$ cat src/rtl/uart_pkg.sv
// Shared UART definitions: receiver state encodings, frame width, default line timing.
package uart_pkg;
  localparam int DATA_BITS         = 8;
  localparam int CLK_FREQ_HZ_DEF   = 50_000_000;
  localparam int BAUD_RATE_DEF     = 115_200;

  typedef enum logic [2:0] {
    IDLE,
    START,
    DATA,
    STOP,
    BREAK
  } state_t;
endpackage

$ cat src/rtl/sync_2ff.sv
// Two-flop synchroniser for an asynchronous single-bit input; 2 clk latency, no backpressure.
module sync_2ff #(
  parameter logic RESET_VAL = 1'b1
) (
  input  logic clk,
  input  logic reset,
  input  logic d,
  output logic q
);
  logic meta_q;
  logic sync_q;

  always_ff @(posedge clk) begin
    if (reset) begin
      meta_q <= RESET_VAL;
      sync_q <= RESET_VAL;
    end else begin
      meta_q <= d;
      sync_q <= meta_q;
    end
  end

  assign q = sync_q;
endmodule

$ cat src/rtl/uart_rx.sv
// 8N1 UART receiver with centre sampling; byte out ~2+HALF+9*CLKS_PER_BIT+1 clks after start edge.
// No backpressure: data_ready is a one-clock pulse and uart_data holds until the next good byte.
module uart_rx
  import uart_pkg::*;
#(
  parameter int CLK_FREQ_HZ  = CLK_FREQ_HZ_DEF,
  parameter int BAUD_RATE    = BAUD_RATE_DEF,
  parameter int CLKS_PER_BIT = CLK_FREQ_HZ / BAUD_RATE
) (
  input  logic       clk,
  input  logic       reset,
  input  logic       rx,
  output logic [7:0] uart_data,
  output logic       data_ready,
  output logic       frame_error,
  output logic       busy
);
  localparam int CNT_W = $clog2(CLKS_PER_BIT);
  localparam int IDX_W = $clog2(DATA_BITS);
  localparam logic [CNT_W-1:0] HALF     = CNT_W'(CLKS_PER_BIT / 2 - 1);
  localparam logic [CNT_W-1:0] LAST     = CNT_W'(CLKS_PER_BIT - 1);
  localparam logic [IDX_W-1:0] LAST_IDX = IDX_W'(DATA_BITS - 1);

  logic                 rx_s;
  state_t               state_q,   state_d;
  logic [CNT_W-1:0]     clk_cnt_q, clk_cnt_d;
  logic [IDX_W-1:0]     bit_idx_q, bit_idx_d;
  logic [DATA_BITS-1:0] shift_q,   shift_d;
  logic [DATA_BITS-1:0] data_q,    data_d;
  logic                 ready_q,   ready_d;
  logic                 ferr_q,    ferr_d;

  sync_2ff #(.RESET_VAL(1'b1)) u_rx_sync (
    .clk   (clk),
    .reset (reset),
    .d     (rx),
    .q     (rx_s)
  );

  always_comb begin
    state_d   = state_q;
    clk_cnt_d = clk_cnt_q;
    bit_idx_d = bit_idx_q;
    shift_d   = shift_q;
    data_d    = data_q;
    ready_d   = 1'b0;
    ferr_d    = 1'b0;

    case (state_q)
      IDLE: begin
        if (!rx_s) begin
          state_d   = START;
          clk_cnt_d = '0;
        end
      end
      START: begin
        if (clk_cnt_q == HALF) begin
          clk_cnt_d = '0;
          bit_idx_d = '0;
          // A start bit that is high again at its centre was only a glitch.
          state_d   = rx_s ? IDLE : DATA;
        end else begin
          clk_cnt_d = clk_cnt_q + 1'b1;
        end
      end
      DATA: begin
        if (clk_cnt_q == LAST) begin
          clk_cnt_d        = '0;
          shift_d[bit_idx_q] = rx_s;
          if (bit_idx_q == LAST_IDX) begin
            state_d = STOP;
          end else begin
            bit_idx_d = bit_idx_q + 1'b1;
          end
        end else begin
          clk_cnt_d = clk_cnt_q + 1'b1;
        end
      end
      STOP: begin
        if (clk_cnt_q == LAST) begin
          clk_cnt_d = '0;
          if (rx_s) begin
            data_d  = shift_q;
            ready_d = 1'b1;
            state_d = IDLE;
          end else begin
            ferr_d  = 1'b1;
            state_d = BREAK;
          end
        end else begin
          clk_cnt_d = clk_cnt_q + 1'b1;
        end
      end
      BREAK: begin
        // Hold here until the line recovers so a stuck-low line reports once.
        if (rx_s) begin
          state_d = IDLE;
        end
      end
      default: begin
        state_d = IDLE;
      end
    endcase
  end

  always_ff @(posedge clk) begin
    if (reset) begin
      state_q   <= IDLE;
      clk_cnt_q <= '0;
      bit_idx_q <= '0;
      shift_q   <= '0;
      data_q    <= '0;
      ready_q   <= 1'b0;
      ferr_q    <= 1'b0;
    end else begin
      state_q   <= state_d;
      clk_cnt_q <= clk_cnt_d;
      bit_idx_q <= bit_idx_d;
      shift_q   <= shift_d;
      data_q    <= data_d;
      ready_q   <= ready_d;
      ferr_q    <= ferr_d;
    end
  end

  assign uart_data   = data_q;
  assign data_ready  = ready_q;
  assign frame_error = ferr_q;
  assign busy        = (state_q != IDLE);
endmodule

$ cat config.mk
export PLATFORM = asap7
export DESIGN_NAME = uart_rx
export DESIGN_NICKNAME = d
export VERILOG_FILES = /design/src/rtl/uart_pkg.sv /design/src/rtl/sync_2ff.sv /design/src/rtl/uart_rx.sv
export SDC_FILE = /design/constraint.sdc
export NUM_CORES = 1
export LEC_CHECK = 0
export BUFFER_PORTS_ARGS = -buffer_cell BUFx2_ASAP7_75t_R
export CAP_MARGIN = 0
export CORE_AREA = 1 1 6.8 12.7
export CORNER = WC
export CTS_BUF_LIST = BUFx4_ASAP7_75t_R
export CTS_CLUSTER_DIAMETER = 15
export CTS_CLUSTER_SIZE = 25
export DETAILED_ROUTE_END_ITERATION = 8
export DIE_AREA = 0 0 7.8 13.7
export GPL_TIMING_DRIVEN = 1
export PLACE_DENSITY = 0.65
export REMOVE_ABC_BUFFERS = 1
export SLEW_MARGIN = 30
export SYNTH_ARGS = -nofsm -noshare
export SYNTH_HDL_FRONTEND = slang
export SYNTH_HIERARCHICAL = 1
export SYNTH_MINIMUM_KEEP_SIZE = 0
export SYNTH_SLANG_ARGS = --single-unit
$ cat constraint.sdc
# times in ps, capacitances in fF
create_clock -name clk -period 390 [get_ports clk]
set_input_delay 39 -clock clk [delete_from_list [all_inputs] [get_ports clk]]
set_output_delay 39 -clock clk [all_outputs]
set_load 0.5 [all_outputs]
=== After elaboration in Yosys (flattened, before gate mapping) ===
Index checks and enable logic that the tools add are counted.

* Bitwise operators: 2
* Reductions and logical operators: 12
* Add/subtract/negate cells: 2
* $lt $le $gt $ge: 2
* Equality and inequality tests: 14
* Mux-type cells: 22

{| class="wikitable"
|+ Operators with widths
! cell !! number
|-
| 3-bit two-way mux || 10
|-
| 9-bit two-way mux || 3
|-
| 9-bit one-hot mux with 3 select lines || 1
|-
| 3-bit one-hot mux with 5 select lines || 1
|-
| 2-bit != test (second input constant) || 6
|-
| 9-bit by 1-bit adder with 9-bit output (second input constant) || 1
|-
| 9-bit by 8-bit == test with 1-bit output (second input constant) || 1
|-
| 9-bit == test (second input constant) || 1
|-
| 8-bit bitwise mux || 1
|-
| 3-bit by 2-bit == test with 1-bit output (second input constant) || 2
|-
| 3-bit == test (second input constant) || 2
|-
| 3-bit one-hot mux with 2 select lines || 1
|-
| 6-bit AND reduction || 1
|-
| 3-bit nonzero test || 2
|-
| 3-bit by 4-bit < comparator with 1-bit output (second input constant) || 1
|-
| 2-bit AND reduction || 2
|-
| 4-bit AND reduction || 1
|-
| 3-bit by 1-bit adder with 3-bit output (second input constant) || 1
|-
| 1-bit demux with 3-bit select || 1
|-
| 3-bit by 1-bit == test with 1-bit output (second input constant) || 1
|-
| 3-bit by 1-bit >= comparator with 1-bit output (second input constant) || 1
|-
| 3-bit zero test || 1
|-
| 1-bit two-way mux || 3
|-
| 3-bit AND reduction || 1
|-
| other kinds (7) || 8
|}

* Word-level logic and storage cells: 63
* Bits in registers: 35
* Output and inout bits: 11
* Bits of input ports: 3

=== Logic depth before layout (Yosys ltp) ===
Gate-level depths: netlist of run 1.

* Depth after elaboration: 5
* Gate-level depth with buffers: 9
* Mapped depth without buffers: 6

=== Hierarchy ===
The synthesis of run 1 kept the hierarchy.

{| class="wikitable"
|+ By module, submodules not included
! module !! area an instance (µm²) !! cells each !! sequential area each (µm²) !! times used
|-
| uart_rx || 28.183 || 228 || 9.623 || 1
|-
| sync_2ff || 1.006 || 6 || 0.583 || 1
|}

=== Worst setup path before layout of run 1 ===
No wires, ideal clock.

* Path type: reg-to-reg
* From: register clk_cnt_q[6]
* To: register data_q[6] (netlist: uart_data[6])
* Buffers on the path: 3
* Path slack: -50.8 ps
* Cell stages (with the launch flop): 9
* Required time: 363.2 ps
* Library setup time: 26.8 ps
* Period minus slack after synthesis: 440.8 ps
* Data arrival time: 413.9 ps
* Path through: DFFHQNx1 -> INVx2 -> OR5x1 -> OR4x1 -> BUFx6f -> BUFx12f -> NAND2x1 -> OA211x2 -> BUFx6f

* Longest elaborated chain between the ends: 2

{| class="wikitable"
|+ Ends and longest elaborated chain
! item !! RTL line !! RTL
|-
| start, declared || uart_rx.sv:26 || <nowiki>logic [CNT_W-1:0] clk_cnt_q, clk_cnt_d;</nowiki>
|-
| start signal, assigned || uart_rx.sv:117 || <nowiki>clk_cnt_q <= clk_cnt_d;</nowiki>
|-
| 9-bit == test || uart_rx.sv:80 || <nowiki>if (clk_cnt_q == LAST) begin</nowiki>
|-
| 3-bit AND reduction (no source line) || n/a ||
|-
| end signal, assigned || uart_rx.sv:120 || <nowiki>data_q <= data_d;</nowiki>
|-
| end, declared || uart_rx.sv:29 || <nowiki>logic [DATA_BITS-1:0] data_q, data_d;</nowiki>
|}

No other way between the ends.
A chain may end at the register's enable or synchronous reset.

=== Final worst setup path of run 1 ===
* From: register clk_cnt_q[6]
* To: register shift_q[7]

* Longest elaborated chain between the ends: 2

{| class="wikitable"
|+ Ends and longest elaborated chain
! item !! RTL line !! RTL
|-
| 9-bit == test || uart_rx.sv:67 || <nowiki>if (clk_cnt_q == LAST) begin</nowiki>
|-
| 2-bit AND reduction (no source line) || n/a ||
|-
| end signal, assigned || uart_rx.sv:119 || <nowiki>shift_q <= shift_d;</nowiki>
|-
| end, declared || uart_rx.sv:28 || <nowiki>logic [DATA_BITS-1:0] shift_q, shift_d;</nowiki>
|}

No other way between the ends.

==> results of run 1 <==
-- per-stage QoR --
| stage | worst slack [ps] | instance area [sq um] | hold WS, ps | power, mW |
|---|---|---|---|---|
| global placement | -9.62 | 31.4 | 75.0 | 0.144 |
| floorplan | -67.2 | 25.5 | 30.3 | 0.129 |
| detailed placement | -13.6 | 31.4 | 77.1 | 0.144 |
| CTS | -10.5 | 32.6 | 19.0 | 0.192 |
| global route | -23.2 | 33.2 | 17.2 | 0.198 |
| finish | -10.4 | 33.2 | 21.7 | 0.192 |
-- cell type report --
class / count / area, sq um / area share [%]
Sequential cell: 35 / 10.2 / 30.7
Multi-Input combinational cell: 126 / 14.0 / 42.2
Tap cell: 86 / 2.51 / 7.55
Inverter: 37 / 1.65 / 4.96
Timing Repair Buffer: 53 / 4.13 / 12.4
Clock inverter: 3 / 0.204 / 0.615
Clock buffer: 5 / 0.510 / 1.54
-- layout by cell type, fill, tap and decap left out, types with 2 or more instances in the layout --
cell type and count:
BUFx2 47, NOR2x1 2, AOI21x1 6, INVx2 4, OAI21x1 4, XNOR2x2 4
NAND2x2 4, BUFx4 5, OR5x1 15, BUFx3 3, AND3x1 3, DFFHQNx1 35
INVx1 35, OR3x1 8, AND4x1 4, OA21x2 3, AO32x1 2, BUFx6f 3
OR2x2 6, AND2x2 3, XNOR2x1 2, OA211x2 25, NAND2x1 17, AO21x1 4
OR4x1 8
-- sequential cells by signal, summed over array words and instances (netlist names) --
signal / flops
uart_data: 8
data_ready: 1
clk_cnt_q: 9
shift_q: 8
u_rx_sync/meta_q: 1
frame_error: 1
bit_idx_q: 3
u_rx_sync/q: 1
state_q: 3
-- power breakdown --
| group | internal (mW) | switching (mW) |
|---|---|---|
| logic | 0.0235 | 0.0280 |
| clock network | 0.0202 | 0.0293 |
| registers | 0.0887 | 0.00168 |
-- kinds of logic (layout without fill, tap and decap cells) --
kind of cell,after synthesis,in the layout,share of synthesized area (%)
XOR/XNOR,7,7,3.95
AO/OA/AOI/OAI,45,45,17.6
flip-flops,35,35,35.0
AND/OR/NAND/NOR,74,74,25.1
buffers and inverters,73,98,18.3
-- synthesized netlist by cell type --
library cell	n
XNOR2x2	4
OA211x2	25
AND4x1	4
BUFx2	16
OR5x1	15
AND2x2	3
OAI21x1	4
BUFx6f	10
NAND2x1	20
AOI211x1	1
BUFx3	8
XOR2x2	1
NOR2x1	2
DFFHQNx1	35
BUFx12f	1
OR4x1	8
BUFx4f	1
OR2x2	6
INVx1	35
AND5x1	1
NOR3x1	1
AOI21x1	6
OA21x2	3
AO32x1	2
AND3x1	3
OR2x6	1
NAND2x2	1
XNOR2x1	2
INVx2	2
OR3x1	9
AO21x1	4
-- routing by layer --
metal / track usage, % / vias to the layer above / wire [um]
M7: 0 / - / 0
M1: - / 833 / -
M4: 2.27 / 17 / 40
M3: 12.0 / 101 / 254
M6: 0 / 0 / 0
M5: 1.58 / 0 / 9
M2: 13.1 / 1070 / 181
-- what timing repair did --
action / 4_1_cts / 5_1_grt
hold endpoints to repair: 4 / 0
cloned: 1 / 0
pin swaps: 13 / 11
setup endpoints to repair: 17 / 23
hold buffers: 2 / 0
gates resized for setup: 1 / 5
setup buffers: 3 / 3
-- critical path, cell delays in order, from the launching register on --
cell	delay, ps
DFFHQNx1	89
INVx2	16
OR5x1	94
BUFx6f	43
OR5x1	78
NAND2x1	20
OA211x2	40
-- worst max path at each step --
stage | to | from | cells past startpoint
6_report | shift_q[7] | clk_cnt_q[6] | 6
5_1_grt | shift_q[0] | clk_cnt_q[3] | 6
4_1_cts | shift_q[7] | clk_cnt_q[6] | 6
3_5_place_dp | clk_cnt_q[7] | clk_cnt_q[1] | 6
3_3_place_gp | shift_q[5] | clk_cnt_q[6] | 6
2_1_floorplan | uart_data[0] | clk_cnt_q[6] | 5
==> summary.md, run 1 <==
| Metric | Value |
|---|---|
| Critical path class | `reg2reg` |
| Peak supply drop | `4.88 mV` |
| Vias per inst | `5.86` |
| Core Box Area | `66.5 sq um` |
| I/O pin cnt | `14` |
| Share of cells above drive strength 1 | `43.2%` |
| HP Class | `in2reg` |
| Maximum buffer depth of the clock tree | `2` |
| Largest net degree at the start of global routing | `27` |
| CP Data Arrival Time | `461 ps` |
| Number of CTS-inserted buffers | `5` |
| Placed insts | `328` |
| Die Width | `7.80 um` |
| Post-route clock period utilization | `103%` |
| Crit end category | `flop` |
| Initial Utilization | `43.9%` |
| Worst EP required | `451 ps` |
| Post-Route WL | `486 um` |
| R2r startpoint | `clk_cnt_q[6]` |
| Final WS setup | `-10.4 ps` |
| Syn Area/Cell | `0.125 sq um` |
| Die Height | `13.7 um` |
| Max-slew violations | `0` |
| First-pass GRT wire length | `819 um` |
| Hold Path Sink | `state_q[2]` |
| Top cells by area, synth | `DFFHQNx1 35%, OA211x2 10%, NAND2x1 6.0%` |
| Net count, final | `261` |
| Proportion of netlist area held by the largest area contributor | `35.0%` |
| RSZ-0062 raised after global routing | `true` |
| Congestion Overflow GR | `0` |
| Cells after synthesis | `234` |
| Pleak | `455 nW` |
| Reg-to-reg setup timing slack | `-10 ps` |
| Number of distinct library cells after synthesis | `31` |
| DR WL/cell | `1.41 um` |
| Router iterations before antenna repair | `4` |
| Worst-Margin Slew | `111 ps` |
| GPL Wtd Cong | `0.526` |
| Via count | `2021` |
| Yosys warning total | `33` |
| Clock Skew | `4.87 ps` |
| GRT Total Usage | `5.94%` |
| Drt drc | `0` |
| Crit-path max FO | `10` |
| Diode count | `0` |
| FMAX | `2.50 GHz` |
| Status | `finished with violations` |
| IO buf count | `13` |
| Hold_sp | `reset` |
| FP Rows | `43` |
| Area growth syn-to-layout | `13.7%` |
| Die footprint | `107 sq um` |
| PD cells | `5780 nW/um^2` |
| Final core occ | `50.0%` |
| Final Hold Viols | `0` |
| Cell taking the most area after synthesis | `DFFHQNx1` |
| Worst slew margin | `65.2%` |
| Number of global-route vias before repair | `1870` |
| CTS tree | `built` |
| Synth Cell Area | `29.2 sq um` |
| Clock slew at reported path FFs | `33 ps` |
| Fill cell count | `342` |
| FF-to-FF path depth | `6` |
| Yosys reg bits | `35` |
| Failing checks | `setup timing` |
| Number of H-tree levels | `2` |
| Root Buffer | `BUFx4` |
| Startpoint types | `flop` |
| Crit path time final | `400 ps` |
| Hpwl dp | `338 um` |
| Reg-to-reg endpoint | `shift_q[7]` |
| Final Setup Violations | `19` |
| Max_cap viols | `0` |
| Post-route ant nets | `0` |
| Detailed Route Iter0 Violations | `66` |
| Sequential fraction of the synthesis area | `35.0%` |
| Worst skew pair latency | `80 ps` |
| Worst hold stages | `3` |
| Fin cells | `345` |
| Sinks on Clock Net | `35` |
| Total negative setup slack | `-133 ps` |
Note: power is estimated with default switching activity, not from simulation.
==> run 2: changes to the inputs <==
--- a/config.mk
+++ b/config.mk
@@ -5,7 +5,6 @@
 export SDC_FILE = /design/constraint.sdc
 export NUM_CORES = 1
 export LEC_CHECK = 0
-export BUFFER_PORTS_ARGS = -buffer_cell BUFx2_ASAP7_75t_R
 export CAP_MARGIN = 0
 export CORE_AREA = 1 1 6.8 12.7
 export CORNER = WC
@@ -14,8 +13,8 @@
 export CTS_CLUSTER_SIZE = 25
 export DETAILED_ROUTE_END_ITERATION = 8
 export DIE_AREA = 0 0 7.8 13.7
+export DONT_BUFFER_PORTS = 1
 export GPL_TIMING_DRIVEN = 1
-export PLACE_DENSITY = 0.65
 export REMOVE_ABC_BUFFERS = 1
 export SLEW_MARGIN = 30
 export SYNTH_ARGS = -nofsm -noshare
==> summary.md, run 2 (synthesis results as in run 1) <==
| Metric | Value |
|---|---|
| Wl on M2 | `178 um (-1.7%)` |
| Status | `finished with violations` |
| Most frequent CP cell | `OR5x1` |
| Crit path buf inv count | `2 (unchanged)` |
| M4 wire len | `40 um (unchanged)` |
| Sw frac | `29.5% (-1.3 points)` |
| Commonest non-fill, non-tap cells in the layout | `40 x BUFx2, 35 x INVx1, 35 x DFFHQNx1, 25 x OA211x2, 20 x NAND2x1` |
| Worst skew pair latency | `80 ps (about the same)` |
| FMAX | `2.51 GHz (+0.31%)` |
| Congestion Overflow GR | `0 (unchanged)` |
| Die Height | `13.7 um (unchanged)` |
| Share of cells above drive strength 1 | `41.4% (-1.8 points)` |
| Peak supply drop | `4.22 mV (-13%)` |
| Placed insts | `321 (-2.1%)` |
| Die Width | `7.80 um (unchanged)` |
| Sinks on Clock Net | `35 (unchanged)` |
| Worst EP required | `451 ps (about the same)` |
| DR WL/cell | `1.40 um (-0.37%)` |
| First-pass GRT wire length | `817 um (-0.24%)` |
| Post-route clock period utilization | `102% (-0.31 points)` |
| IO buf count | `0 (-13)` |
| Pleak | `440 nW (-3.3%)` |
| Final WS setup | `-9.14 ps (+1.22 ps)` |
| Crit-path leading delay family | `simple AND/OR/NAND/NOR gates` |
| Post-CTS Hold Fix Bufs | `11 (+9)` |
| Number of global-route vias before repair | `1905 (+1.9%)` |
| Fill cell count | `355 (+3.8%)` |
| Area growth syn-to-layout | `13.1%` |
| Router iterations before antenna repair | `4 (unchanged)` |
| Gate power share | `27.5% (+0.5 points)` |
| Post-route ant nets | `0 (unchanged)` |
| Clock Skew | `4.40 ps (-0.475 ps)` |
| Max_cap viols | `0 (unchanged)` |
| Maximum buffer depth of the clock tree | `2 (unchanged)` |
| Net count, final | `258 (-1.1%)` |
| Sw power | `0.0579 mW (-1.8%)` |
| R2r startpoint | `clk_cnt_q[6]` |
| Reg-to-reg endpoint | `shift_q[7]` |
| Post-Route WL | `480 um (-1.2%)` |
| Share of power burned in registers | `46.4% (-0.8 points)` |
| Die footprint | `107 sq um (unchanged)` |
| Vias per inst | `5.80 (-0.97%)` |
| Hpwl dp | `356 um (+5.2%)` |
| Critical path class | `reg2reg` |
| Root Buffer | `BUFx4` |
| HP Class | `in2reg` |
| Worst-Margin Slew | `105 ps (-6.73 ps)` |
| Crit-path max cell delay | `92 ps (-2 ps)` |
| Crit path cell chain | `INVx2, OR5x1, BUFx6f, OR5x1, NAND2x1, OA211x2` |
| Most common cell after layout, fill and taps aside | `BUFx2` |
| Startpoint types | `flop` |
| Diode count | `0 (unchanged)` |
| FF-to-FF path depth | `6 (unchanged)` |
| Register area | `10.2 sq um (unchanged)` |
| Crit-path max FO | `10 (unchanged)` |
| Max-slew violations | `0 (unchanged)` |
| Drt drc | `0 (unchanged)` |
| Initial Utilization | `43.9% (unchanged)` |
| Detailed Route Iter0 Violations | `47 (-29%)` |
| RSZ-0062 raised after global routing | `true` |
| Crit end category | `flop` |
| Final Hold Viols | `6 (+6)` |
| Clock Power Share | `26.1% (+0.3 points)` |
| PD cells | `5940 nW/um^2 (+2.9%)` |
| Clock slew at reported path FFs | `32 ps (about the same)` |
| Fin cells | `342 (-0.87%)` |
| Multi-input logic area | `13.8 sq um (-1.3%)` |
| Failing checks | `hold timing, setup timing` |
| Number of H-tree levels | `2 (unchanged)` |
| Core Box Area | `66.5 sq um (unchanged)` |
| Largest reg by FF count | `clk_cnt_q` |
| Max FFs per register | `9 (unchanged)` |
| CTS tree | `built` |
| CP Launch Point | `clk_cnt_q[6]` |
| Hold_ws | `-57.6 ps (-79.3 ps)` |
| Reg-to-reg setup timing slack | `-9 ps (about the same)` |
| FP Rows | `43 (unchanged)` |
| CP Capture Point | `shift_q[7]` |
| M3 wire length | `245 um (-3.5%)` |
| Worst slew margin | `67.3% (+2.1 points)` |
| GRT Total Usage | `5.94% (about the same)` |
| Number of CTS-inserted buffers | `5 (unchanged)` |
| Crit path time final | `399 ps (-1.22 ps)` |
| Via count | `1984 (-1.8%)` |
| Largest net degree at the start of global routing | `17 (-37%)` |
| I/O pin cnt | `14 (unchanged)` |
| GPL Wtd Cong | `0.518 (-1.5%)` |
| Cell internal pwr | `0.138 mW (+4.2%)` |
| Final Setup Violations | `9 (-10)` |
| Critical Path Slowest Stage Cell | `OR5x1` |
| Worst path depth | `6 (unchanged)` |
| CP Data Arrival Time | `460 ps (about the same)` |
run 2: through the flow:
step	setup slack, ps	instance area, sq um	power (mW)	utilization [%]	TNS, ps
after floorplan	-67.2	25.5	0.129	-	-851
after global placement	-9.21	30.8	0.143	46.3	-51.2
after detailed placement	-8.42	31.1	0.144	46.7	-61.8
after CTS	-8.40	32.7	0.197	49.2	-54.9
after global routing	-17.2	33.0	0.203	49.7	-226
final	-9.14	33.0	0.196	49.7	-52.7
run 2: area by class of cell:
type / instances / share of cell area [%]
Clock buffer: 6 / 1.85
Inverter: 37 / 4.99
Tap cell: 86 / 7.59
Multi-Input combinational cell: 126 / 41.9
Timing Repair Buffer: 50 / 12.4
Clock inverter: 2 / 0.442
Sequential cell: 35 / 30.9
run 2: worst register-to-register path, stage by stage, from the launching register on:
cell and delay [ps]:
DFFHQNx1 88, INVx2 16, OR5x1 92, BUFx6f 43, OR5x1 80, NAND2x1 21
OA211x2 41
run 2: power by group through the flow:
stage | logic [mW] | registers, mW | clock network (mW)
floorplan | 0.0312 | 0.0979 | 0
global placement | 0.0490 | 0.0943 | 0
detailed placement | 0.0499 | 0.0943 | 0
CTS | 0.0533 | 0.0910 | 0.0524
global route | 0.0569 | 0.0912 | 0.0545
finish | 0.0539 | 0.0910 | 0.0513
run 2: how the worst min path moves through the flow:
stage,startpoint,end,cells after the start
after CTS,reset,bit_idx_q[2],1
after floorplan,reset,bit_idx_q[1],1
after global placement,reset,bit_idx_q[1],1
after detailed placement,reset,bit_idx_q[2],1
final,reset,bit_idx_q[1],1
after global routing,reset,state_q[2],1
run 2: repair_timing:
| item | in CTS | in global routing |
|---|---|---|
| pin swaps | 3 | 9 |
| setup buffers | 1 | 0 |
| hold endpoints to repair | 10 | 6 |
| cloned | 0 | 1 |
| resized for setup | 1 | 5 |
| setup endpoints to repair | 19 | 24 |
run 2: metal layers:
metal / part of all wire (%) / vias up / GRT usage, %
M1: - / 826 / -
M2: 37 / 1041 / 12.6
M3: 51 / 99 / 11.8
M4: 8.3 / 18 / 2.15
M5: 3.1 / 0 / 2.48
M6: 0 / 0 / 0
M7: 0 / - / 0
